File: config.mk
export PLATFORM = asap7
export DESIGN_NAME = rtc_core_p
export DESIGN_NICKNAME = d
export VERILOG_FILES = /design/src/rtl/rtc_core_p.sv
export SDC_FILE = /design/constraint.sdc
export NUM_CORES = 1
export LEC_CHECK = 0
export BUFFER_PORTS_ARGS = -buffer_cell BUFx2_ASAP7_75t_R
export CAP_MARGIN = 20
export CORE_ASPECT_RATIO = 2
export CORE_MARGIN = 1
export CORE_UTILIZATION = 49
export CORNER = BC
export DETAILED_ROUTE_END_ITERATION = 10
export PLACE_DENSITY_LB_ADDON = 0.3
export REMOVE_ABC_BUFFERS = 1
export SLEW_MARGIN = 20
export SYNTH_ARGS = -nofsm -noshare
export SYNTH_HDL_FRONTEND = slang
export SYNTH_SLANG_ARGS = --single-unit
export TNS_END_PERCENT = 1
File: constraint.sdc
# times in ps, capacitances in fF
create_clock -name clk -period 1093 [get_ports clk]
set_input_delay 327.9 -clock clk [delete_from_list [all_inputs] [get_ports clk]]
set_output_delay 327.9 -clock clk [all_outputs]
set_load 5 [all_outputs]
File: src/rtl/rtc_core_p.sv
// Time-of-day core: BCD hour/min/sec with prescaler, 12/24 h display, set stepping,
// minute-resolution alarm and day-rollover strobe.
module rtc_core_p #(
    parameter int CLK_PER_SEC = 1,
    parameter int RST_HOUR    = 0,
    parameter int RST_MIN     = 0
) (
    input  logic       clk,
    input  logic       sys_rst_p,
    input  logic       tick_en,
    input  logic       mode_12h,
    input  logic       set_time,
    input  logic       set_hour,
    input  logic       set_min,
    input  logic       set_dec,
    input  logic       alarm_en,
    input  logic [7:0] alarm_hour,
    input  logic [7:0] alarm_min,
    input  logic       alarm_ack,
    output logic [7:0] hour,
    output logic [7:0] min,
    output logic [7:0] sec,
    output logic       pm,
    output logic       sec_tick,
    output logic       day_tick,
    output logic       alarm
);

    localparam int            PW           = (CLK_PER_SEC > 1) ? $clog2(CLK_PER_SEC) : 1;
    localparam logic [PW-1:0] PRESC_MAX    = PW'(CLK_PER_SEC - 1);
    localparam logic [7:0]    RST_HOUR_BCD = 8'(((RST_HOUR / 10) * 16) + (RST_HOUR % 10));
    localparam logic [7:0]    RST_MIN_BCD  = 8'(((RST_MIN / 10) * 16) + (RST_MIN % 10));
    localparam logic [7:0]    HOUR_MAX     = 8'h23;
    localparam logic [7:0]    MS_MAX       = 8'h59;

    logic [PW-1:0] presc;
    logic [7:0]    hour24;
    logic [7:0]    min_q;
    logic [7:0]    sec_q;
    logic          set_time_d;
    logic          alarm_q;
    logic          day_q;

    logic          sec_wrap;
    logic          min_wrap;
    logic [7:0]    sec_nxt;
    logic [7:0]    min_nxt;
    logic [7:0]    hour_nxt;
    logic          alarm_valid;
    logic          alarm_hit;
    logic          day_end;

    // BCD +1 with wrap from max_v back to 00
    function automatic logic [7:0] bcd_inc(input logic [7:0] v, input logic [7:0] max_v);
        if (v == max_v)
            return 8'h00;
        else if (v[3:0] == 4'd9)
            return {v[7:4] + 4'd1, 4'd0};
        else
            return {v[7:4], v[3:0] + 4'd1};
    endfunction

    // BCD -1 with wrap from 00 up to max_v
    function automatic logic [7:0] bcd_dec(input logic [7:0] v, input logic [7:0] max_v);
        if (v == 8'h00)
            return max_v;
        else if (v[3:0] == 4'd0)
            return {v[7:4] - 4'd1, 4'd9};
        else
            return {v[7:4], v[3:0] - 4'd1};
    endfunction

    function automatic logic bcd_in_range(input logic [7:0] v, input logic [7:0] max_v);
        return (v[7:4] <= 4'd9) && (v[3:0] <= 4'd9) && (v <= max_v);
    endfunction

    // 24 h BCD hour to 12 h BCD hour: 00 -> 12, 13..23 -> 01..11
    function automatic logic [7:0] to_12h(input logic [7:0] h);
        logic [4:0] bin;
        logic [4:0] b12;
        bin = ({1'b0, h[7:4]} * 5'd10) + {1'b0, h[3:0]};
        b12 = bin - 5'd12;
        if (h == 8'h00)
            return 8'h12;
        else if (bin <= 5'd12)
            return h;
        else if (b12 >= 5'd10)
            return {4'd1, 4'(b12 - 5'd10)};
        else
            return {4'd0, b12[3:0]};
    endfunction

    assign sec_tick = tick_en & ~set_time & (presc == PRESC_MAX);

    assign sec_wrap = (sec_q == MS_MAX);
    assign min_wrap = (min_q == MS_MAX);
    assign sec_nxt  = bcd_inc(sec_q, MS_MAX);
    assign min_nxt  = sec_wrap ? bcd_inc(min_q, MS_MAX) : min_q;
    assign hour_nxt = (sec_wrap && min_wrap) ? bcd_inc(hour24, HOUR_MAX) : hour24;
    assign day_end  = (hour24 == HOUR_MAX) && min_wrap && sec_wrap;

    // Only normal counting can fire the alarm; set stepping never produces sec_tick
    assign alarm_valid = bcd_in_range(alarm_hour, HOUR_MAX) && bcd_in_range(alarm_min, MS_MAX);
    assign alarm_hit   = sec_tick && alarm_en && alarm_valid &&
                         (hour_nxt == alarm_hour) && (min_nxt == alarm_min) &&
                         (sec_nxt == 8'h00);

    always_ff @(posedge clk) begin
        if (sys_rst_p) begin
            presc      <= '0;
            hour24     <= RST_HOUR_BCD;
            min_q      <= RST_MIN_BCD;
            sec_q      <= 8'h00;
            set_time_d <= 1'b0;
            alarm_q    <= 1'b0;
            day_q      <= 1'b0;
        end else begin
            set_time_d <= set_time;
            day_q      <= sec_tick && day_end;

            if (set_time) begin
                presc <= '0;
                if (!set_time_d)
                    sec_q <= 8'h00;
                if (set_hour)
                    hour24 <= set_dec ? bcd_dec(hour24, HOUR_MAX) : bcd_inc(hour24, HOUR_MAX);
                if (set_min)
                    min_q <= set_dec ? bcd_dec(min_q, MS_MAX) : bcd_inc(min_q, MS_MAX);
            end else if (tick_en) begin
                presc <= (presc == PRESC_MAX) ? '0 : presc + PW'(1);
                if (sec_tick) begin
                    sec_q  <= sec_nxt;
                    min_q  <= min_nxt;
                    hour24 <= hour_nxt;
                end
            end

            // A new match outranks acknowledge on the same edge
            if (alarm_hit)
                alarm_q <= 1'b1;
            else if (alarm_ack || !alarm_en)
                alarm_q <= 1'b0;
        end
    end

    assign hour     = mode_12h ? to_12h(hour24) : hour24;
    assign min      = min_q;
    assign sec      = sec_q;
    assign pm       = (hour24 >= 8'h12);
    assign day_tick = day_q;
    assign alarm    = alarm_q;

endmodule

* Yosys cells after proc, flatten, opt, wreduce, memory -nomap -nowiden
Index checks and enable logic that the tools add are counted.
Word-level totals: register bits 28, logic and storage cells 113, output and inout port bits 28, input bits 26
Cells by class: reduce and logical (&&, ||, !) cells 30, equality and inequality tests 13, order comparisons 9, multiply operators 1, bitwise gates (word level) 4, mux-type cells 33, $add $sub $neg 14
Operators with widths (number):
- two-way mux 8 bit | 29
- adder 4 x 1 -> 4 bit (second input constant) | 6
- zero test 8 bit | 3
- == test 8 x 7 -> 1 bit (second input constant) | 2
- == test 8 bit | 2
- less-or-equal comparator 4 bit (second input constant) | 4
- subtractor 4 x 1 -> 4 bit (second input constant) | 4
- logical AND 1 bit | 14
- == test 4 bit (second input constant) | 3
- AND reduction 3 bit | 3
- == test 8 x 6 -> 1 bit (second input constant) | 1
- >= comparator 8 x 5 -> 1 bit (second input constant) | 1
- less-or-equal comparator 8 x 6 -> 1 bit (second input constant) | 1
- less-or-equal comparator 8 x 7 -> 1 bit (second input constant) | 1
- zero test 4 bit | 2
- != test 4 x 2 -> 1 bit (second input constant) | 2
- AND reduction 4 bit | 2
- nonzero test 2 bit | 3
- adder 5 x 4 -> 5 bit | 1
- >= comparator 5 x 4 -> 1 bit (second input constant) | 1
- less-or-equal comparator 5 x 4 -> 1 bit (second input constant) | 1
- two-way mux 5 bit | 1
- subtractor 5 x 4 -> 5 bit (second input constant) | 1
- multiplier 4 x 3 -> 4 bit (second input constant) | 1
- 10 further kinds | 15

* Depth between registers and ports, before layout
depth in word-level cells 9, gate-level depth with buffers 13, depth with buffers taken out 11

* Least setup slack after synthesis
No wires, ideal clock.
path kind input -> output, from input set_time, to output sec_tick, stages on the path 4, slack 336.9 ps, arrival 428.2 ps, data required time 765.1 ps, buffers on the path 1, cell sequence INVx1 NAND2x1 INVx1 BUFx2
On the way: word-level cells in the longest chain between the ends 3
Ends and longest elaborated chain:
- start: declaration | line 12 | input logic set_time,
- NOT 1 bit | line 93 | assign sec_tick = tick_en & ~set_time & (presc == PRESC_MAX);
- AND 1 bit (2 in series) | line 93
- end: declaration | line 24 | output logic sec_tick,
No other way between the ends.

* Worst setup path after layout
Same ends and word-level chain as after synthesis.

==> flow_metrics.py <==
metrics = {
    "drt": {
        "wl_m2_microns": 381,
        "drtIter0Drc": 86,
        "routedWlPerCell_microns": 2.26,
        "ant_nets": 0,
        "dr_wl_m4_microns": 89,
        "wl_m3_microns": 719,
        "firstDrtPassIters": 4,
        "drc": 0,
        "num_vias": 4220,
        "via_per_inst": 7.54,
        "wl_microns": 1270,
    },
    "yosys": {
        "synth-seq-cells": 27,
        "synthCells": 432,
        "synth_area_leader_cell": "DFFHQNx1",
        "netlist_area_sq_um": 49.5,
        "synth_top_area_share_pct": 15.9,
        "ys_seq_area_share_pct": 15.9,
        "ys.flop_type": "DFFHQNx1",
        "synth_cell_type_count": 44,
        "yosys_warnings": 1,
        "ys_async_sr_fraction_pct": 0,
        "avgSynthCellArea_sq_um": 0.115,
        "synth.top_cells.by_area": "DFFHQNx1 (16%), XNOR2x2 (9.4%), AO21x1 (6.5%), NAND2x1 (5.1%), AOI21x1 (4.2%)",
    },
    "die": {
        "die_height_microns": 16.2,
        "initial_core_util_pct": 49.8,
        "num_rows": 52,
        "dieArea_sq_um": 148,
        "core-area_sq_um": 99.3,
        "die_width_microns": 9.11,
        "io_pins": 54,
    },
    "sta": {
        "fmax_mhz": 1150,
        "finalClockSkew_ps": 5.21,
        "post-route-min-period_ps": 867,
        "finalSetupViolCount": 0,
        "rsz0062_at_grt": "no",
        "fin_ws_ps": 226,
        "max-slew-margin-rel_pct": 63.1,
        "worstMarginPinSlew_ps": 118,
        "drv_slew": 0,
        "hold_violations": 0,
        "tns_ps": 0,
        "post-route-period-util_pct": 79.3,
    },
    "critical_path": {
        "slowest_delay_ps": 51,
        "cp_max_fo": 24,
        "r2r_cells": 8,
        "cp.depth": 5,
        "crit_chain": "BUFx2 -> INVx1 -> NAND2x1 -> INVx1 -> BUFx2",
        "cp_data_arrival_time_ps": 539,
        "critPathTopFamily": "buffers and inverters",
        "end_kind": "output pin",
        "path_buf_inv": 4,
        "crit_required_ps": 765,
        "cp_slowest_cell": "INVx1",
        "worst_setup_path_start_kind": "primary input",
        "worst-setup-path-type": "primary input to output pin",
    },
    "global_route": {
        "grt_pass1_vias": 4026,
        "globalRoute.totalOverflow": 0,
        "grt_usage_pct": 10.5,
        "grt_max_degree": 25,
        "grt_pass1_wl_microns": 1960,
    },
    "status": {
        "status": "finished clean",
    },
    "final_layout": {
        "post-route-util_pct": 54.3,
        "antenna_cells": 0,
        "drive_above_1_share_pct": 39.3,
        "final_common_cell": "BUFx2",
        "final_cell_count_no_fill": 560,
        "mostFrequentLayoutCells": "BUFx2 (53), AO21x1 (37), INVx1 (35)",
        "fillCellCount": 576,
        "fin_nets": 485,
        "area_growth_pct": 9.01,
    },
    "clock_network": {
        "cts_root_buf": "BUFx4",
        "cts_resized": 0,
        "clock_latency_ps": 46,
        "postCtsHoldBufs": 0,
        "cts_sinks": 27,
        "postCtsSetupBuffers": 0,
        "clockBufferDepth": 2,
        "clkTransAtPathRegs_ps": 27,
        "cts_tree": "done",
        "htreeDepth": 1,
        "numCtsBuffers": 3,
    },
    "power_and_ir_drop": {
        "powerDensity_nw_per_um2": 2590,
        "leakage_uw": 0.0343,
        "report.power.total_uw": 140,
        "ir_worst_vdd_mv": 0.696,
    },
    "hold_path": {
        "min_path_type": "flip-flop to flip-flop",
        "hold_depth": 2,
    },
    "placed_design": {
        "hpwl_microns": 997,
        "dp.cells": 556,
        "dp_slack_ps": 226,
        "routabilityCongestion": 0.591,
        "port_buffers": 53,
    },
    "job": {
        "cap_violations": 0,
    },
}
-- cells by family (layout without fill, tap and decap cells) --
| kind of cell | count (synthesis) | after routing | share of synthesized area [%] |
|---|---|---|---|
| AND/OR/NAND/NOR | 158 | 158 | 30.8 |
| AO/OA/AOI/OAI | 129 | 129 | 29.7 |
| buffers and inverters | 77 | 101 | 10.0 |
| XOR/XNOR | 39 | 39 | 12.7 |
| flip-flops | 27 | 27 | 15.9 |
| adder cells (fa/ha/maj) | 2 | 2 | 0.825 |
-- worst min-delay path: stages, from the launching register on --
cell and delay [ps]:
DFFHQNx1 40, OR3x1 13, AOI21x1 7
-- layout make-up --
type	instances	area, sq um	share of cell area (%)
Multi-Input combinational cell	328	36.6	67.9
Sequential cell	27	7.87	14.6
Timing Repair Buffer	53	3.86	7.16
Tap cell	104	3.03	5.62
Inverter	44	2.11	3.92
Clock buffer	3	0.306	0.568
Clock inverter	1	0.117	0.216
-- power breakdown --
part           switching [uW]  total, uW  leakage (uW)  internal (uW)
sequential               7.79       47.5       0.00440           39.7
combinational            35.1       70.5        0.0295           35.4
clock                    14.2       21.8      0.000326           7.60
-- metal layers --
metal	share of wire, %	GRT usage [%]	vias to the layer above
M6	0	0	0
M1	-	-	1601
M3	57	24.6	268
M2	30	18.8	2281
M4	7.0	1.86	70
M7	0	0	-
M5	6.0	5.00	0
-- cells in the mapped netlist (6+ instances only) --
cell / n
AO21x1: 37
INVx1: 35
NAND2x1: 29
XNOR2x2: 29
DFFHQNx1: 27
OR3x1: 23
BUFx2: 20
OA21x2: 20
OR4x1: 19
AOI21x1: 18
AND2x2: 17
AND3x1: 17
OA211x2: 17
AND4x1: 13
OAI21x1: 11
AO32x1: 10
NOR2x1: 10
OR5x1: 9
XOR2x2: 9
INVx2: 8
OR2x2: 8
BUFx3: 6
-- sequential cells by signal, indices dropped and copies added (netlist names) --
register	flops
alarm	1
day_tick	1
hour24	8
min	8
sec	8
set_time_d	1
-- stage by stage --
| stage | hold slack [ps] | area, sq um |
|---|---|---|
| global placement | 44.6 | 53.5 |
| floorplan | 43.3 | 46.6 |
| global route | 48.5 | 53.9 |
| finish | 47.4 | 53.9 |
| detailed placement | 45.7 | 53.5 |
| CTS | 46.9 | 53.9 |
-- path summary, 6_finish.rpt --
| check | start | endpoint | slack, ps |
|---|---|---|---|
| setup / recovery | set_time | sec_tick | 226 |
| setup reg to reg | sec[0] | alarm | 774 |
| hold reg to reg | alarm | alarm | 47 |
| hold / removal | alarm | alarm | 47 |
No activity file was read; power rests on OpenSTA's default activity.
